$ cat src/rtl/multicycle_control_unit_if.sv
`default_nettype none
// ============================================================================
// Module   : multicycle_control_unit_if
// Purpose  : Shared memory-port handshake between the multi-cycle control
//            unit (master) and the memory/datapath side (slave).
// Signals  : mem_ready - memory completes the current read/write this cycle
//            IorD      - 0 = address from PC, 1 = address from ALU result
//            MemRead   - memory read request
//            MemWrite  - memory write request
// Revision : 1.0 - initial release
// ============================================================================
interface multicycle_control_unit_if;
  logic mem_ready;
  logic IorD;
  logic MemRead;
  logic MemWrite;

  modport master (
    input  mem_ready,
    output IorD,
    output MemRead,
    output MemWrite
  );

  modport slave (
    output mem_ready,
    input  IorD,
    input  MemRead,
    input  MemWrite
  );
endinterface
`default_nettype wire

$ cat src/rtl/multicycle_control_unit.sv
`default_nettype none
// ============================================================================
// Module   : multicycle_control_unit
// Purpose  : Control FSM for the multi-cycle RV32I core. Sequences each
//            instruction through FETCH/DECODE/EXEC/MEM/WB over one shared
//            memory port with a ready handshake, and emits the datapath
//            control set plus sequencing strobes.
// Params   : MEM_TIMEOUT - max wait cycles on mem_ready in FETCH/MEM before
//                          bus_error (0 = never time out)
// Macro    : MULTICYCLE_PERF_EN - adds cycle_count / instret_count ports
// Ports    : clk, reset        - clock, synchronous active-high reset
//            Opcode, funct3    - instruction fields from the IR
//            mem_bus (master)  - mem_ready / IorD / MemRead / MemWrite
//            IRWrite, PCWrite, ALUSrc, MemtoReg, RegWrite, ALUOp[1:0]
//            BEQ..BGEU, JAL, JALR - branch / jump selects
//            instr_done        - one-cycle retirement pulse
//            illegal_instr     - sticky unsupported-instruction flag
//            bus_error         - sticky memory-timeout flag
//            state[2:0]        - 0 FETCH,1 DECODE,2 EXEC,3 MEM,4 WB,5 HALT
//            cycle_count, instret_count (MULTICYCLE_PERF_EN only)
// Revision : 1.0 - initial release
// ============================================================================
module multicycle_control_unit #(
  parameter int MEM_TIMEOUT = 15
) (
  input  logic                              clk,
  input  logic                              reset,
  input  logic [6:0]                        Opcode,
  input  logic [2:0]                        funct3,
  multicycle_control_unit_if.master         mem_bus,
  output logic                              IRWrite,
  output logic                              PCWrite,
  output logic                              ALUSrc,
  output logic                              MemtoReg,
  output logic                              RegWrite,
  output logic [1:0]                        ALUOp,
  output logic                              BEQ,
  output logic                              BNE,
  output logic                              BLT,
  output logic                              BGE,
  output logic                              BLTU,
  output logic                              BGEU,
  output logic                              JAL,
  output logic                              JALR,
  output logic                              instr_done,
  output logic                              illegal_instr,
  output logic                              bus_error,
  output logic [2:0]                        state
`ifdef MULTICYCLE_PERF_EN
  ,
  output logic [31:0]                       cycle_count,
  output logic [31:0]                       instret_count
`endif
);

  // --------------------------------------------------------------------------
  // Constants
  // --------------------------------------------------------------------------
  localparam logic [6:0] c_opc_r      = 7'b0110011;
  localparam logic [6:0] c_opc_i_alu  = 7'b0010011;
  localparam logic [6:0] c_opc_load   = 7'b0000011;
  localparam logic [6:0] c_opc_store  = 7'b0100011;
  localparam logic [6:0] c_opc_branch = 7'b1100011;
  localparam logic [6:0] c_opc_jal    = 7'b1101111;
  localparam logic [6:0] c_opc_jalr   = 7'b1100111;
  localparam logic [6:0] c_opc_lui    = 7'b0110111;
  localparam logic [6:0] c_opc_auipc  = 7'b0010111;

  // Counter wide enough to hold MEM_TIMEOUT itself.
  localparam int WAIT_W = (MEM_TIMEOUT > 0) ? $clog2(MEM_TIMEOUT + 1) : 1;

  typedef enum logic [2:0] {
    S_FETCH  = 3'd0,
    S_DECODE = 3'd1,
    S_EXEC   = 3'd2,
    S_MEM    = 3'd3,
    S_WB     = 3'd4,
    S_HALT   = 3'd5
  } state_t;

  // Moore part of the control set; br is {BEQ,BNE,BLT,BGE,BLTU,BGEU}.
  typedef struct packed {
    logic       iord;
    logic       mem_read;
    logic       mem_write;
    logic       alu_src;
    logic       mem_to_reg;
    logic       reg_write;
    logic       pc_write;
    logic       instr_done;
    logic [1:0] alu_op;
    logic [5:0] br;
    logic       jal;
    logic       jalr;
  } ctrl_t;

  // --------------------------------------------------------------------------
  // Decode helpers
  // --------------------------------------------------------------------------
  function automatic logic is_legal(input logic [6:0] op, input logic [2:0] f3);
    logic ok;
    ok = 1'b0;
    case (op)
      c_opc_r, c_opc_i_alu, c_opc_load, c_opc_store,
      c_opc_jal, c_opc_jalr, c_opc_lui, c_opc_auipc: ok = 1'b1;
      c_opc_branch: ok = (f3 != 3'b010) && (f3 != 3'b011);
      default:      ok = 1'b0;
    endcase
    return ok;
  endfunction

  // Control set for a given state; FETCH/DECODE do not look at op/f3.
  function automatic ctrl_t ctrl_decode(input state_t s, input logic [6:0] op,
                                        input logic [2:0] f3);
    ctrl_t c;
    c = '0;
    case (s)
      S_FETCH: c.mem_read = 1'b1;
      S_EXEC: begin
        case (op)
          c_opc_load, c_opc_store, c_opc_jalr, c_opc_lui, c_opc_auipc: begin
            c.alu_op  = 2'b00;
            c.alu_src = 1'b1;
          end
          c_opc_i_alu: begin
            c.alu_op  = 2'b11;
            c.alu_src = 1'b1;
          end
          c_opc_r: c.alu_op = 2'b10;
          c_opc_branch: begin
            c.alu_op     = 2'b01;
            c.pc_write   = 1'b1;
            c.instr_done = 1'b1;
            case (f3)
              3'b000:  c.br = 6'b100000;
              3'b001:  c.br = 6'b010000;
              3'b100:  c.br = 6'b001000;
              3'b101:  c.br = 6'b000100;
              3'b110:  c.br = 6'b000010;
              3'b111:  c.br = 6'b000001;
              default: c.br = 6'b000000;
            endcase
          end
          default: c.alu_op = 2'b00;
        endcase
        c.jal  = (op == c_opc_jal);
        c.jalr = (op == c_opc_jalr);
      end
      S_MEM: begin
        c.iord      = 1'b1;
        c.mem_read  = (op == c_opc_load);
        c.mem_write = (op == c_opc_store);
      end
      S_WB: begin
        c.reg_write  = 1'b1;
        c.mem_to_reg = (op == c_opc_load);
        c.pc_write   = 1'b1;
        c.instr_done = 1'b1;
        c.jal        = (op == c_opc_jal);
        c.jalr       = (op == c_opc_jalr);
      end
      default: c = '0;
    endcase
    return c;
  endfunction

  // --------------------------------------------------------------------------
  // State
  // --------------------------------------------------------------------------
  state_t              state_q, state_d;
  logic [6:0]          opc_q, opc_d;
  logic [2:0]          f3_q, f3_d;
  logic [WAIT_W-1:0]   wait_q, wait_d;
  logic                illegal_q, illegal_d;
  logic                bus_err_q, bus_err_d;
  ctrl_t               ctrl_q, ctrl_d;

  logic                w_timeout;
  logic                w_store_done;
  logic                w_instr_done;

  // mem_ready in the same cycle as the limit wins over the timeout.
  assign w_timeout = (MEM_TIMEOUT != 0) && (wait_q == WAIT_W'(MEM_TIMEOUT)) &&
                     !mem_bus.mem_ready;

  // Store completion is the only retirement that depends on the handshake.
  assign w_store_done = (state_q == S_MEM) && (opc_q == c_opc_store) &&
                        mem_bus.mem_ready;
  assign w_instr_done = ctrl_q.instr_done || w_store_done;

  always_comb begin
    state_d   = state_q;
    opc_d     = opc_q;
    f3_d      = f3_q;
    wait_d    = wait_q;
    illegal_d = illegal_q;
    bus_err_d = bus_err_q;

    case (state_q)
      S_FETCH: begin
        if (mem_bus.mem_ready) begin
          state_d = S_DECODE;
        end else if (w_timeout) begin
          state_d   = S_HALT;
          bus_err_d = 1'b1;
        end else begin
          wait_d = wait_q + WAIT_W'(1);
        end
      end
      S_DECODE: begin
        opc_d = Opcode;
        f3_d  = funct3;
        if (is_legal(Opcode, funct3)) begin
          state_d = S_EXEC;
        end else begin
          state_d   = S_HALT;
          illegal_d = 1'b1;
        end
      end
      S_EXEC: begin
        if (opc_q == c_opc_branch) begin
          state_d = S_FETCH;
        end else if ((opc_q == c_opc_load) || (opc_q == c_opc_store)) begin
          state_d = S_MEM;
        end else begin
          state_d = S_WB;
        end
      end
      S_MEM: begin
        if (mem_bus.mem_ready) begin
          state_d = (opc_q == c_opc_store) ? S_FETCH : S_WB;
        end else if (w_timeout) begin
          state_d   = S_HALT;
          bus_err_d = 1'b1;
        end else begin
          wait_d = wait_q + WAIT_W'(1);
        end
      end
      S_WB:    state_d = S_FETCH;
      S_HALT:  state_d = S_HALT;
      default: state_d = S_HALT;
    endcase

    // Every memory-waiting state starts its wait budget from zero.
    if ((state_d != state_q) && ((state_d == S_FETCH) || (state_d == S_MEM))) begin
      wait_d = '0;
    end

    // Outputs are registered: decode the state being entered.
    ctrl_d = ctrl_decode(state_d, opc_d, f3_d);
  end

  always_ff @(posedge clk) begin
    if (reset) begin
      state_q   <= S_FETCH;
      opc_q     <= '0;
      f3_q      <= '0;
      wait_q    <= '0;
      illegal_q <= 1'b0;
      bus_err_q <= 1'b0;
      ctrl_q    <= ctrl_decode(S_FETCH, 7'd0, 3'd0);
    end else begin
      state_q   <= state_d;
      opc_q     <= opc_d;
      f3_q      <= f3_d;
      wait_q    <= wait_d;
      illegal_q <= illegal_d;
      bus_err_q <= bus_err_d;
      ctrl_q    <= ctrl_d;
    end
  end

  // --------------------------------------------------------------------------
  // Outputs, all held at zero while reset is asserted
  // --------------------------------------------------------------------------
  always_comb begin
    mem_bus.IorD     = 1'b0;
    mem_bus.MemRead  = 1'b0;
    mem_bus.MemWrite = 1'b0;
    IRWrite          = 1'b0;
    PCWrite          = 1'b0;
    ALUSrc           = 1'b0;
    MemtoReg         = 1'b0;
    RegWrite         = 1'b0;
    ALUOp            = 2'b00;
    {BEQ, BNE, BLT, BGE, BLTU, BGEU} = 6'b000000;
    JAL              = 1'b0;
    JALR             = 1'b0;
    instr_done       = 1'b0;
    illegal_instr    = 1'b0;
    bus_error        = 1'b0;
    state            = 3'd0;
    if (!reset) begin
      mem_bus.IorD     = ctrl_q.iord;
      mem_bus.MemRead  = ctrl_q.mem_read;
      mem_bus.MemWrite = ctrl_q.mem_write;
      IRWrite          = (state_q == S_FETCH) && mem_bus.mem_ready;
      PCWrite          = ctrl_q.pc_write || w_store_done;
      ALUSrc           = ctrl_q.alu_src;
      MemtoReg         = ctrl_q.mem_to_reg;
      RegWrite         = ctrl_q.reg_write;
      ALUOp            = ctrl_q.alu_op;
      {BEQ, BNE, BLT, BGE, BLTU, BGEU} = ctrl_q.br;
      JAL              = ctrl_q.jal;
      JALR             = ctrl_q.jalr;
      instr_done       = w_instr_done;
      illegal_instr    = illegal_q;
      bus_error        = bus_err_q;
      state            = state_q;
    end
  end

  // --------------------------------------------------------------------------
  // Optional performance counters
  // --------------------------------------------------------------------------
`ifdef MULTICYCLE_PERF_EN
  logic [31:0] cyc_cnt_q, cyc_cnt_d;
  logic [31:0] ret_cnt_q, ret_cnt_d;

  always_comb begin
    cyc_cnt_d = cyc_cnt_q;
    ret_cnt_d = ret_cnt_q;
    if (state_q != S_HALT) begin
      cyc_cnt_d = cyc_cnt_q + 32'd1;
    end
    if (w_instr_done) begin
      ret_cnt_d = ret_cnt_q + 32'd1;
    end
  end

  always_ff @(posedge clk) begin
    if (reset) begin
      cyc_cnt_q <= '0;
      ret_cnt_q <= '0;
    end else begin
      cyc_cnt_q <= cyc_cnt_d;
      ret_cnt_q <= ret_cnt_d;
    end
  end

  assign cycle_count   = reset ? 32'd0 : cyc_cnt_q;
  assign instret_count = reset ? 32'd0 : ret_cnt_q;
`else
  // Counters are not built; nothing else depends on them.
`endif

endmodule
`default_nettype wire
$ cat src/flat_wrapper.sv
// flat-port wrapper written by rule: the top's interface ports become plain ports
module multicycle_control_unit_flat 
#(
  parameter int MEM_TIMEOUT = 15
)
  (clk, reset, Opcode, funct3, IRWrite, PCWrite, ALUSrc, MemtoReg, RegWrite, ALUOp, BEQ, BNE, BLT, BGE, BLTU, BGEU, JAL, JALR, instr_done, illegal_instr, bus_error, state, mem_bus_mem_ready, mem_bus_IorD, mem_bus_MemRead, mem_bus_MemWrite);
  multicycle_control_unit_if mem_bus_i ();
  input  logic clk;
  input  logic reset;
  input  logic [6:0] Opcode;
  input  logic [2:0] funct3;
  output logic IRWrite;
  output logic PCWrite;
  output logic ALUSrc;
  output logic MemtoReg;
  output logic RegWrite;
  output logic [1:0] ALUOp;
  output logic BEQ;
  output logic BNE;
  output logic BLT;
  output logic BGE;
  output logic BLTU;
  output logic BGEU;
  output logic JAL;
  output logic JALR;
  output logic instr_done;
  output logic illegal_instr;
  output logic bus_error;
  output logic [2:0] state;
  input wire logic [$bits(mem_bus_i.mem_ready)-1:0] mem_bus_mem_ready;
  output wire logic [$bits(mem_bus_i.IorD)-1:0] mem_bus_IorD;
  output wire logic [$bits(mem_bus_i.MemRead)-1:0] mem_bus_MemRead;
  output wire logic [$bits(mem_bus_i.MemWrite)-1:0] mem_bus_MemWrite;
  assign mem_bus_i.mem_ready = mem_bus_mem_ready;
  assign mem_bus_IorD = mem_bus_i.IorD;
  assign mem_bus_MemRead = mem_bus_i.MemRead;
  assign mem_bus_MemWrite = mem_bus_i.MemWrite;
  multicycle_control_unit #(.MEM_TIMEOUT(MEM_TIMEOUT)) u_core (.clk(clk), .reset(reset), .Opcode(Opcode), .funct3(funct3), .mem_bus(mem_bus_i), .IRWrite(IRWrite), .PCWrite(PCWrite), .ALUSrc(ALUSrc), .MemtoReg(MemtoReg), .RegWrite(RegWrite), .ALUOp(ALUOp), .BEQ(BEQ), .BNE(BNE), .BLT(BLT), .BGE(BGE), .BLTU(BLTU), .BGEU(BGEU), .JAL(JAL), .JALR(JALR), .instr_done(instr_done), .illegal_instr(illegal_instr), .bus_error(bus_error), .state(state));
endmodule
$ cat config.mk
export PLATFORM = asap7
export DESIGN_NAME = multicycle_control_unit_flat
export DESIGN_NICKNAME = d
export VERILOG_FILES = /design/src/rtl/multicycle_control_unit_if.sv /design/src/rtl/multicycle_control_unit.sv /design/src/flat_wrapper.sv
export SDC_FILE = /design/constraint.sdc
export NUM_CORES = 1
export LEC_CHECK = 0
export BUFFER_PORTS_ARGS = -buffer_cell BUFx2_ASAP7_75t_R
export CORE_UTILIZATION = 36
export CORNER = WC
export CTS_BUF_LIST = BUFx4_ASAP7_75t_R BUFx8_ASAP7_75t_R
export DETAILED_ROUTE_END_ITERATION = 16
export GPL_TIMING_DRIVEN = 0
export PLACE_DENSITY_LB_ADDON = 0.3
export SLEW_MARGIN = 0
export SYNTH_ARGS = -nofsm -noshare
export SYNTH_HDL_FRONTEND = slang
export SYNTH_SLANG_ARGS = --single-unit
$ cat constraint.sdc
# times in ps, capacitances in fF
create_clock -name clk -period 590 [get_ports clk]
set_input_delay 0 -clock clk [delete_from_list [all_inputs] [get_ports clk]]
set_output_delay 0 -clock clk [all_outputs]
set_load 2 [all_outputs]
$ cat asap7_excerpts/config.mk
# From asap7/config.mk (excerpt)
# The design's config.mk overrides what is set with ?=.
export DONT_USE_CELLS          = *x1p*_ASAP7* *xp*_ASAP7*
export DONT_USE_CELLS          += SDF* ICG*
export IO_PLACER_H             ?= M4
export IO_PLACER_V             ?= M5
export PLACE_DENSITY ?= 0.60
export MIN_ROUTING_LAYER       ?= M2
export MIN_CLK_ROUTING_LAYER   ?= M4
export MAX_ROUTING_LAYER       ?= M7
$ cat asap7_excerpts/tech.lef
# From asap7/lef/asap7_tech_1x_201209.lef (excerpt)
LAYER M1
  TYPE ROUTING ;
  DIRECTION VERTICAL ;
  PITCH 0.036 ;
  WIDTH 0.018 ;
END M1
LAYER M2
  TYPE ROUTING ;
  DIRECTION HORIZONTAL ;
  WIDTH 0.018 ;
  PITCH 0.045 0.036 ;
END M2
LAYER M3
  TYPE ROUTING ;
  DIRECTION VERTICAL ;
  PITCH 0.036 ;
  WIDTH 0.018 ;
END M3
LAYER M4
  TYPE ROUTING ;
  DIRECTION HORIZONTAL ;
  PITCH 0.048 ;
  WIDTH 0.024 ;
END M4
LAYER M5
  TYPE ROUTING ;
  DIRECTION VERTICAL ;
  PITCH 0.048 ;
  WIDTH 0.024 ;
END M5
LAYER M6
  TYPE ROUTING ;
  DIRECTION HORIZONTAL ;
  PITCH 0.064 ;
  WIDTH 0.032 ;
END M6
LAYER M7
  TYPE ROUTING ;
  DIRECTION VERTICAL ;
  PITCH 0.064 ;
  WIDTH 0.032 ;
  TYPE ROUTING ;
  DIRECTION VERTICAL ;
END M7
# From asap7/lef/asap7sc7p5t_28_R_1x_220121a.lef (excerpt)
SITE asap7sc7p5t
  CLASS CORE ;
  SIZE 0.054 BY 0.270 ;
END asap7sc7p5t
$ cat asap7_excerpts/setRC.tcl
# From asap7/setRC.tcl (excerpt)
# Resistance in kohm and capacitance in fF, per um of wire. Final timing uses extracted values instead.
set_layer_rc -layer M2 -resistance 4.62311E-02 -capacitance 1.84542E-01
set_layer_rc -layer M3 -resistance 3.63251E-02 -capacitance 1.53955E-01
set_layer_rc -layer M4 -resistance 2.03083E-02 -capacitance 1.89434E-01
set_layer_rc -layer M5 -resistance 1.93005E-02 -capacitance 1.71593E-01
set_layer_rc -layer M6 -resistance 1.18619E-02 -capacitance 1.76146E-01
set_layer_rc -layer M7 -resistance 1.25311E-02 -capacitance 1.47030E-01
set_wire_rc -signal -resistance 3.23151E-02 -capacitance 1.73323E-01
set_wire_rc -clock -resistance 5.13971E-02 -capacitance 1.44549E-01
$ cat asap7_excerpts/cells.lib
/* Parts of the Liberty data used for synthesis and timing (excerpt, values as in the source).
   Cells: for some kinds of gate, the type with the most total area after synthesis of the first
   run. It also covers part of the worst setup path after layout of the first run. Delay tables are
   given for some arcs of that path, cut to the rows and columns near its slews and loads. Where
   several tables fit an arc's edges, the slowest sets its delay; tables that set no delay on this
   path are left out. Units and nominal conditions, the same in each file, are given once.
   Everything else is left out. */
/* asap7/lib/NLDM/asap7sc7p5t_AO_RVT_SS_nldm_211120.lib.gz */
library (asap7sc7p5t_AO_RVT_SS_nldm_211120) {
  delay_model : table_lookup;
  capacitive_load_unit (1,ff);
  leakage_power_unit : "1pW";
  time_unit : "1ps";
  voltage_unit : "1V";
  input_threshold_pct_fall : 50;
  input_threshold_pct_rise : 50;
  nom_temperature : 100;
  nom_voltage : 0.63;
  output_threshold_pct_fall : 50;
  output_threshold_pct_rise : 50;
  slew_lower_threshold_pct_fall : 10;
  slew_lower_threshold_pct_rise : 10;
  slew_upper_threshold_pct_fall : 90;
  slew_upper_threshold_pct_rise : 90;
  operating_conditions (PVT_0P63V_100C) {
    process : 1;
    temperature : 100;
    voltage : 0.63;
  }
  lu_table_template (delay_template_7x7_x1) {
    variable_1 : input_net_transition;
    variable_2 : total_output_net_capacitance;
  }
  cell (AO21x1_ASAP7_75t_R) {
    area : 0.08748;
    pin (Y) {
      direction : output;
      function : "(A1 * A2) + (B)";
      timing () {
        related_pin : "B";
        timing_sense : positive_unate;
        timing_type : combinational;
        when : "(!A1 * A2)";
        cell_rise (delay_template_7x7_x1) {
          index_1 ("10, 20");
          index_2 ("2.88, 5.76, 11.52");
          values ( \
            "35.837, 54.3619, 91.2158", \
            "39.3891, 57.9067, 94.7838" \
          );
        }
      }
    }
    pin (A1) {
      direction : input;
      capacitance : 0.514506;
    }
    pin (A2) {
      direction : input;
      capacitance : 0.528252;
    }
    pin (B) {
      direction : input;
      capacitance : 0.529141;
    }
  }
}
/* asap7/lib/NLDM/asap7sc7p5t_INVBUF_RVT_SS_nldm_220122.lib.gz */
library (asap7sc7p5t_INVBUF_RVT_SS_nldm_211120) {
  lu_table_template (delay_template_7x7_x1) {
    variable_1 : input_net_transition;
    variable_2 : total_output_net_capacitance;
  }
  cell (BUFx2_ASAP7_75t_R) {
    area : 0.0729;
    pin (Y) {
      direction : output;
      function : "A";
      timing () {
        related_pin : "A";
        timing_sense : positive_unate;
        timing_type : combinational;
        cell_rise (delay_template_7x7_x1) {
          index_1 ("10, 20, 40");
          index_2 ("1.44, 2.88, 5.76");
          values ( \
            "26.3042, 31.6256, 41.1868", \
            "29.897, 35.1704, 44.8399", \
            "36.702, 41.9959, 51.6744" \
          );
        }
      }
    }
    pin (A) {
      direction : input;
      capacitance : 0.5065;
    }
  }
  cell (BUFx3_ASAP7_75t_R) {
    area : 0.08748;
    pin (Y) {
      direction : output;
      function : "A";
      timing () {
        related_pin : "A";
        timing_sense : positive_unate;
        timing_type : combinational;
        cell_rise (delay_template_7x7_x1) {
          index_1 ("40, 80");
          index_2 ("5.76, 11.52");
          values ( \
            "44.2903, 56.9299", \
            "54.324, 67.0602" \
          );
        }
      }
    }
    pin (A) {
      direction : input;
      capacitance : 0.587707;
    }
  }
  cell (INVx2_ASAP7_75t_R) {
    area : 0.05832;
    pin (Y) {
      direction : output;
      function : "!A";
      timing () {
        related_pin : "A";
        timing_sense : negative_unate;
        timing_type : combinational;
        cell_rise (delay_template_7x7_x1) {
          index_1 ("20, 40, 80");
          index_2 ("2.88, 5.76, 11.52");
          values ( \
            "19.3887, 28.6687, 47.0249", \
            "26.0429, 36.1645, 54.5015", \
            "34.8508, 49.1032, 69.9361" \
          );
        }
      }
    }
    pin (A) {
      direction : input;
      capacitance : 1.10936;
    }
  }
}
/* asap7/lib/NLDM/asap7sc7p5t_OA_RVT_SS_nldm_211120.lib.gz */
library (asap7sc7p5t_OA_RVT_SS_nldm_211120) {
  cell (OA21x2_ASAP7_75t_R) {
    area : 0.10206;
    leakage_power () {
      value : 2495.68;
    }
    pin (Y) {
      direction : output;
      function : "(A1 * B) + (A2 * B)";
    }
    pin (A1) {
      direction : input;
      capacitance : 0.513005;
    }
    pin (A2) {
      direction : input;
      capacitance : 0.542924;
    }
    pin (B) {
      direction : input;
      capacitance : 0.531608;
    }
  }
}
/* asap7/lib/NLDM/asap7sc7p5t_SEQ_RVT_SS_nldm_220123.lib */
library (asap7sc7p5t_SEQ_RVT_SS_nldm_220123) {
  lu_table_template (delay_template_7x7) {
    variable_1 : input_net_transition;
    variable_2 : total_output_net_capacitance;
  }
  cell (DFFHQNx1_ASAP7_75t_R) {
    area : 0.2916;
    leakage_power () {
      value : 3148.24;
    }
    pin (QN) {
      direction : output;
      function : "IQN";
      timing () {
        related_pin : "CLK";
        timing_sense : non_unate;
        timing_type : rising_edge;
        cell_fall (delay_template_7x7) {
          index_1 ("20, 40");
          index_2 ("2.88, 5.76, 11.52");
          values ( \
            "95.7604, 114.813, 145.952", \
            "102.591, 121.647, 152.842" \
          );
        }
      }
    }
    pin (CLK) {
      direction : input;
      capacitance : 0.446638;
    }
    pin (D) {
      direction : input;
      capacitance : 0.524726;
    }
    ff (IQN,IQNN) {
      clocked_on : "CLK";
      next_state : "!D";
    }
  }
}
/* asap7/lib/NLDM/asap7sc7p5t_SIMPLE_RVT_SS_nldm_211120.lib.gz */
library (asap7sc7p5t_SIMPLE_RVT_SS_nldm_211120) {
  lu_table_template (delay_template_7x7_x1) {
    variable_1 : input_net_transition;
    variable_2 : total_output_net_capacitance;
  }
  cell (AND3x1_ASAP7_75t_R) {
    area : 0.08748;
    leakage_power () {
      value : 1507.8;
    }
    pin (Y) {
      direction : output;
      function : "(A * B * C)";
      timing () {
        related_pin : "C";
        timing_sense : positive_unate;
        timing_type : combinational;
        cell_rise (delay_template_7x7_x1) {
          index_1 ("40, 80, 160");
          index_2 ("0.72, 1.44");
          values ( \
            "41.2338, 47.1267", \
            "47.3412, 53.3992", \
            "56.6691, 63.0106" \
          );
        }
      }
    }
    pin (A) {
      direction : input;
      capacitance : 0.548668;
    }
    pin (B) {
      direction : input;
      capacitance : 0.511133;
    }
    pin (C) {
      direction : input;
      capacitance : 0.510343;
    }
  }
  cell (NOR2x1_ASAP7_75t_R) {
    area : 0.08748;
    leakage_power () {
      value : 1352.53;
    }
    pin (Y) {
      direction : output;
      function : "(!A * !B)";
    }
    pin (A) {
      direction : input;
      capacitance : 0.940205;
    }
    pin (B) {
      direction : input;
      capacitance : 0.955654;
    }
  }
}
# After elaboration in Yosys (flattened, before gate mapping)
# Cells that the tools add are included.
# word_totals
elab_cells	132
input_bits	13
regBits	37
out_inout_bits	24
# op_classes
n_mux	41
n_reduce_logical	27
addsub	1
n_eq_ne	37
n_bitwise	8
# op_table
op	n
$eq A7 B6 Y1 const B	7
$eq A7 B7 Y1 const B	7
$pmux W6 S6	1
$eq A7 B5 Y1 const B	4
$mux W3	9
$mux W1	23
$eq A7 B2 Y1 const B	3
$eq A3 B3 Y1 const B	6
$pmux W3 S5	1
$reduce_or A2 Y1	7
$eq A3 B2 Y1 const B	4
$logic_not A3 Y1	3
$not A1 Y1	8
$reduce_or A8 Y1	1
$mux W7	1
$eq A3 B1 Y1 const B	2
$logic_and A1 B1 Y1	6
$ne A3 B2 Y1 const B	2
$pmux W2 S3	1
$reduce_and A3 Y1	2
$reduce_or A6 Y1	1
$add A4 B1 Y4 const B	1
$eq A4 B4 Y1 const B	1
$logic_or A1 B1 Y1	4
7 further kinds	9

# Longest topological paths before layout
# Gate-level depths: netlist of the first run.
# depth
word_depth	10
mapped_depth	8
depth_no_buf	6

# Least setup slack after synthesis of the first run
# No wires, ideal clock.
# synth_timing
path_kind	register -> register
from	reg u_core.wait_q[2]
to	reg u_core.wait_q[2]
arrival_ps	410.7
setup_ps	27.3
slack_ps	152.0
required_ps	562.7
synth_period_minus_slack_ps	438.0
path_buffers	1
path_stages_with_launch	8
cell_sequence	DFFHQNx1 > OR4x1 > OR2x2 > AO221x2 > NAND3x2 > OA31x2 > AO32x1 > BUFx3
# synth_via
elab_chain_cells	9
word_cells_on_any_way	15
cone_classes	add/sub: 1; eq/ne: 3; mux: 4; bitwise: 1; reduce/logical: 6
# synth_rtl
element	line	rtl
start, declared	multicycle_control_unit.sv:173	logic [WAIT_W-1:0] wait_q, wait_d;
start signal, assigned	multicycle_control_unit.sv:266	wait_q <= wait_d;
$eq A4 B4 Y1	multicycle_control_unit.sv:183	assign w_timeout = (MEM_TIMEOUT != 0) && (wait_q == WAIT_W'(MEM_TIMEOUT)) &&
$logic_and A1 B1 Y1	multicycle_control_unit.sv:183	
$mux W3	multicycle_control_unit.sv:203, multicycle_control_unit.sv:232	
$mux W3 (on tied branches)	multicycle_control_unit.sv:230, multicycle_control_unit.sv:201	
$pmux W3 S5	multicycle_control_unit.sv:199	case (state_q)
$eq A3 B2 Y1 or $logic_not A3 Y1 (tied branches)	multicycle_control_unit.sv:245	if ((state_d != state_q) && ((state_d == S_FETCH) || (state_d == S_MEM))) begin
$logic_or A1 B1 Y1	multicycle_control_unit.sv:245	
$logic_and A1 B1 Y1	multicycle_control_unit.sv:245	
$reduce_or A2 Y1 (no line)	-	
# Parallel ways exist; a longest one is shown, timed or not.
# A chain may end at the register's enable or synchronous reset.

# Worst setup path after layout of the first run
# layout_timing
from	reg u_core.state_q[0]
to	reg u_core.ctrl_q[5] (netlist name)
# layout_via
elab_chain_cells	6
word_cells_on_any_way	23
cone_classes	eq/ne: 11; mux: 7; bitwise: 2; reduce/logical: 3
# layout_rtl
element	line	rtl
start, declared	multicycle_control_unit.sv:170	state_t state_q, state_d;
start signal, assigned	multicycle_control_unit.sv:263	state_q <= state_d;
$mux W3	multicycle_control_unit.sv:203, multicycle_control_unit.sv:232	
$mux W3 (on tied branches)	multicycle_control_unit.sv:230, multicycle_control_unit.sv:201	
$pmux W3 S5	multicycle_control_unit.sv:199	
$eq A3 B2 Y1	multicycle_control_unit.sv:117	case (s)
$not A1 Y1 (no line)	-	
$reduce_or A3 Y1 (no line)	-	
end signal, assigned	multicycle_control_unit.sv:261	ctrl_q <= ctrl_decode(S_FETCH, 7'd0, 3'd0);
end signal, assigned	multicycle_control_unit.sv:269	ctrl_q <= ctrl_d;
end, declared	multicycle_control_unit.sv:176	ctrl_t ctrl_q, ctrl_d;
# Parallel ways exist; a longest one is shown, timed or not.

# Cells and area after synthesis of the first run, for the excerpt's cell types
# synth_cells_by_type
lib_cell	n	total_area_um2
DFFHQNx1	36	10.498
NOR2x1	28	2.449
AND3x1	20	1.750
OA21x2	16	1.633
AO21x1	10	0.875
BUFx3	7	0.612
BUFx2	7	0.510
INVx2	1	0.058
other types (26)	103	10.906
total	228	29.291

# Slew, load and delay along the final worst setup path of the first run
# Extracted parasitics: loads include the wires, and delays are computed at the effective capacitance, not at the whole load.
# layout_launch
path_kind	register -> register
launch_clock_arrival_ps	81.7
# layout_path_arcs
lib_cell	pins	edges	input_wire_delay_ps	input_slew_ps	output_load_fF	cell_delay_ps	t_out_ps
DFFHQNx1	CLK->QN	rise->fall	0.0	37.6	3.64	106.7	188.4
INVx2	A->Y	fall->rise	0.2	63.6	3.59	34.2	222.8
BUFx3	A->Y	rise->rise	0.2	42.5	6.81	46.9	269.9
AND3x1	A->Y	rise->rise	1.0	39.8	0.68	41.9	312.8
AO21x1	B->Y	rise->rise	0.1	19.7	4.84	51.7	364.5
AND3x1	A->Y	rise->rise	0.3	78.2	1.78	59.2	424.1
AND4x1	C->Y	rise->rise	0.1	36.4	2.51	63.6	487.8
AND3x1	C->Y	rise->rise	0.4	49.8	0.64	42.1	530.3
BUFx2	A->Y	rise->rise	0.1	19.9	0.64	26.9	557.2
# layout_path_end
arrival_ps	557.3
required_ps	654.7
slack_ps	97.4

==> flow_summary_export.csv, run 1 <==
group,metric,value,unit
finish,drive_gt1_share,41.3,%
timing,hold_viol,0,
clock_tree,clk_pin_slew,38,ps
finish,diodes,0,
worst_setup_path,cp-start-kind,"register",
timing,fin_ws,97.4,ps
run,cap_violations,0,
floorplanning,die_y,11.0,um
grt,gr-total-overflow,0,
pwr,p_leak,0.455,uW
yosys,yosysTopAreaCell,"DFFHQNx1",
clock_tree,numCtsBuffers,5,
timing,fin_crit,493,ps
timing,slew_violations,0,
run_status,status,"finished clean",
grt,grt_pass1_vias,2011,
worst_setup_path,crit_path_frequent_cell,"AND3x1",
clock_tree,cts_setup_buffers,0,
yosys,synthSimpleGateAreaFrac,31.7,%
floorplanning,fp-row-count,33,
worst_setup_path,path_class,"register to register",
grt,track_usage,5.70,%
timing,setup_violations,0,
grt,grt_max_degree,14,
drt,ant_nets,0,
floorplanning,io_pins,37,
drt,drtIter0Drc,19,
placement,gp_congestion,0.536,
drt,drt-total-wl,551,um
timing,setup_tns,0,ps
yosys,synth_compound_area_share,22.5,%
yosys,synth_cell_type_count,34,
drt,drt_pass1_iterations,3,
timing,post-route-period-util,83.5,%
drt,num_vias,2163,
timing,max_freq,2030,MHz
yosys,yosysWarnings,1,
drt,wl_per_cell,1.59,um
pwr,ir_worst_vdd,0.00106,V
yosys,synth_area,29.3,sq um
worst_hold_path,hp-class,"input port to register",
floorplanning,die_area,121,sq um
yosys,syn_inst,228,
drt,drc,0,
finish,areaGrowthSynthToFinish,20.5,%
placement,portBuffers,35,
worst_setup_path,crit_path_top_delay_cell,"DFFHQNx1",
yosys,synth_nets,241,
clock_tree,cts_sinks,36,
timing,worst_pin_slew,118,ps
clock_tree,ctsHoldBuffers,9,
clock_tree,cts_buffer_depth,2,
timing,slew_headroom,63.2,%
drt,wl_m3,259,um
worst_setup_path,cp.required,655,ps
drt,dr_wl_m4,40,um
floorplanning,start_util,36.7,%
grt,grt_pass1_wl,892,um
yosys,syn_avg_cell_area,0.128,sq um
placement,dpl.hpwl,435,um
worst_setup_path,crit_path_cell_trace,"INVx2, BUFx3, AND3x1, AO21x1, AND3x1, AND4x1, AND3x1, BUFx2",
worst_setup_path,critPathMaxStageDelay,107,ps
timing,clock_skew,4.81,ps
worst_setup_path,crit_family,"simple AND/OR/NAND/NOR gates",
placement,dp_slack,124,ps
yosys,ys_ff_latch,36,
floorplanning,core_area,79.9,sq um
clock_tree,clockRootBuffer,"BUFx4",
yosys,synthAdderAreaFrac,0,%
yosys,synth_xor_area_share,2.19,%
finish,n_fill_cell,431,
pwr,powerDensity,4340,nW/um^2
timing,rsz0062_at_grt,"no",
yosys,synth_comb_area_leader,"simple AND/OR/NAND/NOR gates",
finish,fin_nets,293,
timing,fin_hold_ws,0.117,ps
drt,wl_m2,232,um
yosys,synth.area.top_cells,"DFFHQNx1 (36%), NOR2x1 (8.4%), AND3x1 (6.0%)",
clock_tree,clk_latency,82,ps
worst_setup_path,path_max_fanout,10,
worst_setup_path,worstSetupEndpointType,"register",
floorplanning,die_x,11.0,um
drt,viasPerCell,6.23,
worst_setup_path,worst-endpoint-arrival,557,ps
clock_tree,h-tree-depth,2,
yosys,synth_top_area_share,35.8,%
clock_tree,cts_resized,0,
worst_setup_path,path_buf_inv,3,
clock_tree,cts_tree,"done",
yosys,ys_seq_area_share,35.8,%
## cells in the final DEF, fill, tap and decap left out, drive strengths merged, types with 3 or more instances in the layout
master,n
AND2,10
AND3,20
AND4,7
AND5,4
AO21,10
AO32,5
AOI21,7
BUF,66
DFFHQN,36
INV,23
NAND2,8
NOR2,28
NOR3,3
OA21,16
OA211,3
OAI21,6
OR2,5
OR3,7
OR4,4
## final timing paths
path                     start          endpoint  slack, ps  depth (start not counted)
max          u_core.state_q[0]  u_core.ctrl_q[5]         97                          8
min                  funct3[0]  u_core.ctrl_q[7]        0.1                          5
max reg2reg  u_core.state_q[0]  u_core.ctrl_q[5]         97                          8
min reg2reg   u_core.illegal_q  u_core.illegal_q         82                          1
## cell type report
type	instances	area [sq um]	share of cell area, %
flip-flops and latches	36	10.5	29.8
repair buffers	45	3.28	9.30
inverters	20	0.889	2.52
well taps	66	1.92	5.45
clock buffers	5	0.510	1.45
clock inverters	3	0.277	0.785
multi-input cells	156	16.5	46.8
plain buffers	16	1.39	3.93
## flip-flops by register name, summed over array words and instances, names as in the netlist
signal / cells
u_core.wait_q: 4
u_core.state_q: 3
u_core.opc_q: 7
u_core.ctrl_q: 17
u_core.bus_err_q: 1
u_core.illegal_q: 1
u_core.f3_q: 3
## cells by family (layout without fill, tap and decap cells)
| logic type | Yosys count | in the layout |
|---|---|---|
| flops | 36 | 36 |
| xor+xnor | 4 | 4 |
| buf+inv | 36 | 89 |
| simple gates | 97 | 97 |
| compound gates | 55 | 55 |
## synthesized netlist by cell type (all sizes together)
cell type	count
AOI221	2
AND2	10
OA31	2
OAI21	6
OR4	4
AOI21	7
INV	20
DFFHQN	36
AO21	10
AOI211	1
OA21	16
AO32	5
XOR2	2
NOR2	28
AND5	4
AO31	2
AND4	7
BUF	16
OR3	7
OR2	5
NAND2	8
NOR3	3
AND3	20
XNOR2	2
NAND3	1
AO221	1
OA211	3
## stage by stage
step | total power [uW] | std cells | area [sq um] | utilization, %
after floorplan | 112 | 228 | 29.3 | -
after global placement | 118 | 329 | 33.8 | 42.3
after detailed placement | 118 | 329 | 33.8 | 42.3
after CTS | 154 | 346 | 35.2 | 44.1
after global routing | 158 | 347 | 35.3 | 44.2
final | 153 | 347 | 35.3 | 44.2
## tightest hold or removal path: stages
cell and delay, ps:
BUFx2 19, BUFx2 23, NAND2x1 15, OA21x2 27
AND3x1 23
## per-layer routing
| metal | vias up | global-route usage (%) | part of all wire, % |
|---|---|---|---|
| M4 | 28 | 2.00 | 7.3 |
| M6 | 0 | 0 | 0 |
| M2 | 1136 | 12.4 | 42 |
| M5 | 0 | 2.05 | 3.4 |
| M7 | - | 0 | 0 |
| M1 | 894 | - | - |
| M3 | 105 | 11.3 | 47 |
## power breakdown
| part | total, uW | switching, uW | internal, uW |
|---|---|---|---|
| Sequential | 67.9 | 3.72 | 64.1 |
| Combinational | 49.0 | 25.8 | 22.8 |
| Clock | 36.3 | 21.9 | 14.3 |
| Total | 153 | 51.5 | 101 |
No activity file was read; power rests on OpenSTA's default activity.
==> run 2: changes to the inputs <==
- clock period: 590 -> 480 ps (I/O delays scaled with it)
==> flow_summary_export.csv, run 2 (synthesis gave the netlist of run 1 again) <==
group,metric,value,unit
run_status,status,"finished clean",
clock_tree,clockRootBuffer,"BUFx4",
grt,gr-total-overflow,0,
worst_setup_path,r2r_start,"u_core.state_q[0]",
worst_setup_path,crit_path_end,"u_core.ctrl_q[16]",
worst_hold_path,hp-start,"funct3[0]",
finish,largest_reg_flops,17,
finish,reg_top3,"u_core.ctrl_q (17), u_core.opc_q (7), u_core.wait_q (4)",
floorplanning,die_y,11.0,um
clock_tree,clk_pin_slew,38,ps
finish,fin_cells,347,
worst_setup_path,cp-start-kind,"register",
clock_tree,numCtsBuffers,5,
worst_setup_path,cp.required,544,ps
worst_setup_path,rrSetupSlack,9,ps
drt,drtIter0Drc,35,
grt,grt_max_degree,14,
worst_hold_path,hp-class,"input port to register",
placement,dp_slack,14.1,ps
timing,rsz0062_at_grt,"no",
pwr,seqPwrFrac,44.3,%
run,cap_violations,0,
worst_setup_path,worst-path-stages,7,
pwr,ir_worst_vdd,0.00129,V
grt,m4_usage,2.00,%
timing,worst_pin_slew,118,ps
drt,num_vias,2155,
pwr,switching_share,33.6,%
worst_setup_path,crit_path_cell_trace,"INVx2, BUFx3, AND3x1, AO21x1, AND4x2, AND5x1, OR3x2",
timing,setup_tns,0,ps
floorplanning,start_util,36.7,%
worst_setup_path,r2r_cells,7,
worst_setup_path,worstSetupEndpointType,"register",
timing,max_freq,2120,MHz
placement,portBuffers,35,
grt,grt_busiest_layer,"M2",
grt,grt_pass1_wl,888,um
pwr,combinationalPowerShare,32.3,%
drt,wl_per_cell,1.60,um
timing,slew_headroom,63.2,%
timing,post-route-period-util,98.1,%
finish,diodes,0,
worst_setup_path,crit_path_top_delay_cell,"DFFHQNx1",
grt,use_m3,11.2,%
timing,setup_violations,0,
pwr,netSwitchingPower,63.3,uW
worst_setup_path,path_buf_inv,2,
worst_setup_path,crit_family,"simple AND/OR/NAND/NOR gates",
clock_tree,cts_sinks,36,
pwr,power.internal,125,uW
clock_tree,cts_buffer_depth,2,
worst_setup_path,crit_start,"u_core.state_q[0]",
timing,hold_viol,0,
worst_setup_path,path_max_fanout,10,
floorplanning,core_area,79.9,sq um
timing,fin_hold_ws,0.0819,ps
placement,gp_congestion,0.536,
drt,ant_nets,0,
timing,fin_ws,9.04,ps
pwr,clockPowerShare,23.4,%
timing,fin_crit,471,ps
clock_tree,clk_latency,81,ps
drt,drt_pass1_iterations,3,
floorplanning,fp-row-count,33,
pwr,powerDensity,5340,nW/um^2
timing,clock_skew,4.81,ps
worst_setup_path,critPathMaxStageDelay,104,ps
drt,drc,0,
grt,grt_use_m2,12.4,%
worst_setup_path,reg2reg_to,"u_core.ctrl_q[16]",
clock_tree,cts_tree,"done",
finish,regMostFlops,"u_core.ctrl_q",
finish,areaGrowthSynthToFinish,20.5,%
finish,mostFrequentLayoutCells,"BUFx2 (52), DFFHQNx1 (36), NOR2x1 (28)",
worst_setup_path,worst-endpoint-arrival,535,ps
pwr,p_leak,0.454,uW
finish,final_common_cell,"BUFx2",
floorplanning,die_area,121,sq um
placement,dp_cells,329,
grt,track_usage,5.67,%
floorplanning,io_pins,37,
grt,grt_pass1_vias,2003,
placement,dpl.hpwl,435,um
finish,fin_nets,293,
clock_tree,h-tree-depth,2,
drt,drt-total-wl,555,um
finish,drive_gt1_share,41.6,%
floorplanning,die_x,11.0,um
timing,slew_violations,0,
drt,viasPerCell,6.21,
worst_setup_path,path_class,"register to register",
run 2: cell count changes in the layout (fill, tap and decap cells not counted):
cell / change
AND4x2: +1
AND4x1: -1
run 2: how the worst min path moves through the flow:
stage	to	cells past startpoint
final	u_core.ctrl_q[7]	5
after global routing	u_core.ctrl_q[7]	5
after CTS	u_core.ctrl_q[5]	5
after detailed placement	u_core.ctrl_q[12]	2
after global placement	u_core.ctrl_q[12]	2
after floorplan	u_core.opc_q[0]	2
run 2: repair_timing:
item,4_1_cts,5_1_grt
setup buffers,0,1
endpoints found under the setup margin,0,2
resized for setup,0,1
hold buffers,8,1
endpoints found under the hold margin,14,1
run 2: routing by layer:
metal  vias to the layer above  wire (um)
M6                           0          0
M1                         894          -
M4                          28         37
M2                        1139        238
M7                           -          0
M5                           0         19
M3                          94        259
run 2: stage by stage:
step / cell area, sq um / util, % / total power, uW
2_1_floorplan: 29.3 / - / 137
3_3_place_gp: 33.8 / 42.3 / 145
3_5_place_dp: 33.8 / 42.3 / 145
4_1_cts: 35.1 / 44.0 / 189
5_1_grt: 35.3 / 44.2 / 195
6_report: 35.3 / 44.2 / 188
run 2: power by group through the flow:
| stage | clock [uW] | combinational [uW] | sequential (uW) |
|---|---|---|---|
| after global routing | 47.4 | 63.5 | 83.7 |
| after global placement | 0 | 58.8 | 86.4 |
| after detailed placement | 0 | 59.0 | 86.4 |
| final | 44.2 | 60.8 | 83.4 |
| after floorplan | 0 | 51.2 | 85.9 |
| after CTS | 45.1 | 60.0 | 83.5 |
run 2: area by class of cell:
class / count / area, sq um
fill: 432 / 44.6
multi-input combinational: 156 / 16.5
tap: 66 / 1.92
sequential: 36 / 10.5
timing repair buffer: 45 / 3.28
buffer: 16 / 1.39
clock inverter: 3 / 0.277
clock buffer: 5 / 0.510
inverter: 20 / 0.889
run 2: worst min-delay path, delay by kind of cell:
kind / cells / cell delay [ps]
and+or+nand+nor: 2 / 37
buffers and inverters: 2 / 42
AOI/OAI and AO/OA: 1 / 27
==> run 3: changes to the inputs <==
- CELL_PAD_IN_SITES_DETAIL_PLACEMENT: default -> 0
- CELL_PAD_IN_SITES_GLOBAL_PLACEMENT: default -> 1
- CORE_UTILIZATION: 36 -> 40
- SETUP_SLACK_MARGIN: default -> 15.0
==> flow_summary_export.csv, run 3 (synthesis gave the netlist of run 1 again) <==
group,metric,value,unit
drt,wl_per_cell,1.61,um
grt,track_usage,6.54,%
floorplanning,die_x,10.6,um
pwr,p_leak,0.461,uW
floorplanning,die_y,10.6,um
clock_tree,h-tree-depth,2,
floorplanning,core_area,71.0,sq um
finish,regMostFlops,"u_core.ctrl_q",
grt,grt_pass1_vias,2023,
finish,n_fill_cell,420,
timing,slew_violations,0,
finish,fin_nets,297,
worst_setup_path,path_class,"register to register",
worst_hold_path,hp-class,"input port to register",
floorplanning,io_pins,37,
drt,wl_m3,261,um
floorplanning,fp-row-count,31,
clock_tree,clockRootBuffer,"BUFx4",
timing,post-route-period-util,94.1,%
grt,grt_pass1_wl,931,um
timing,setup_tns,0,ps
drt,drc,0,
worst_setup_path,reg2reg_to,"u_core.wait_q[1]",
placement,dp_cells,325,
run,cap_violations,0,
clock_tree,cts_tree,"done",
floorplanning,die_area,111,sq um
finish,reg_top3,"u_core.ctrl_q (17), u_core.opc_q (7), u_core.wait_q (4)",
worst_hold_path,whs_path_depth,5,
placement,dpl.hpwl,438,um
drt,ant_nets,0,
drt,top_layer,"M5",
drt,drt_pass1_iterations,2,
finish,fin_cells,347,
timing,max_freq,2210,MHz
finish,largest_reg_flops,17,
grt,grt_max_degree,13,
finish,final_common_cell,"BUFx2",
floorplanning,start_util,41.3,%
worst_hold_path,hp-start,"funct3[1]",
worst_setup_path,r2r_cells,7,
drt,drtIter0Drc,19,
worst_setup_path,rrSetupSlack,28,ps
timing,worst_pin_slew,111,ps
finish,mostFrequentLayoutCells,"BUFx2 (56), DFFHQNx1 (36), NOR2x1 (28)",
worst_setup_path,cp.required,547,ps
placement,portBuffers,35,
worst_hold_path,hold_end,"u_core.ctrl_q[3]",
drt,wl_m2,237,um
finish,diodes,0,
timing,clock_skew,5.46,ps
timing,rsz0062_at_grt,"no",
clock_tree,cts_sinks,36,
clock_tree,cts_buffer_depth,2,
clock_tree,clk_pin_slew,36,ps
placement,gp_congestion,0.537,
timing,hold_viol,0,
grt,gr-total-overflow,0,
clock_tree,numCtsBuffers,5,
drt,viasPerCell,6.14,
clock_tree,clk_latency,81,ps
worst_setup_path,worstSetupEndpointType,"register",
timing,fin_crit,452,ps
drt,dr_wl_m4,36,um
worst_setup_path,r2r_start,"u_core.wait_q[3]",
drt,num_vias,2129,
worst_setup_path,path_max_fanout,4,
worst_setup_path,worst-endpoint-arrival,518,ps
run_status,status,"finished clean",
pwr,ir_worst_vdd,0.00111,V
finish,areaGrowthSynthToFinish,21.1,%
pwr,powerDensity,5300,nW/um^2
timing,slew_headroom,65.4,%
finish,drive_gt1_share,43.2,%
drt,drt-total-wl,559,um
worst_setup_path,cp-start-kind,"register",
timing,setup_violations,0,
## run 3: report_power, final
group	internal [uW]	switching (uW)	leakage, uW
Sequential	78.9	4.10	0.0939
Combinational	29.9	33.1	0.356
Clock	16.7	24.7	0.0114
## run 3: worst max-delay path by stage
stage	slack, ps	end	start	cells after the start
floorplan	42	u_core.wait_q[2]	u_core.wait_q[2]	7
finish	28	u_core.wait_q[1]	u_core.wait_q[3]	7
detailed placement	12	u_core.ctrl_q[16]	u_core.state_q[0]	7
CTS	16	u_core.ctrl_q[16]	u_core.state_q[2]	7
global placement	13	u_core.ctrl_q[16]	u_core.state_q[0]	7
global route	16	u_core.ctrl_q[5]	u_core.state_q[2]	6
## run 3: area by class of cell
class / count / area, sq um / share of cell area, %
clock buffers: 5 / 0.510 / 1.44
plain buffers: 16 / 1.41 / 3.99
multi-input cells: 156 / 16.6 / 46.7
inverters: 20 / 0.889 / 2.51
flip-flops and latches: 36 / 10.5 / 29.6
repair buffers: 49 / 3.57 / 10.1
well taps: 62 / 1.81 / 5.10
clock inverters: 3 / 0.219 / 0.617
## run 3: timing repair
action	CTS	global route
endpoints found under the hold margin	14	0
setup buffers	1	5
hold buffers	8	0
resized for setup	0	4
endpoints found under the setup margin	1	9
## run 3: worst max-delay path, cell delays in order (launching register included)
cell	delay, ps
DFFHQNx1	92
OR4x1	80
OR2x2	47
AO221x2	65
NAND3x2	36
OA31x2	51
AO32x1	40
BUFx3	26
## run 3: layer usage
layer  track usage, %  up-vias
M4               2.04       28
M5               2.36        0
M3               12.6      100
M2               14.8     1099
M1                  -      902
M6                  0        0
M7                  0        -
## run 3: metrics by stage
stage	power, uW	util [%]	hold slack, ps	area [sq um]	worst slack, ps
after floorplan	137	-	27.6	29.3	42.0
after global placement	146	47.4	50.5	33.7	13.1
after detailed placement	146	47.4	51.8	33.7	12.3
after CTS	186	49.4	0.607	35.0	16.0
after global routing	195	50.0	1.36	35.5	16.0
final	188	50.0	1.57	35.5	28.2
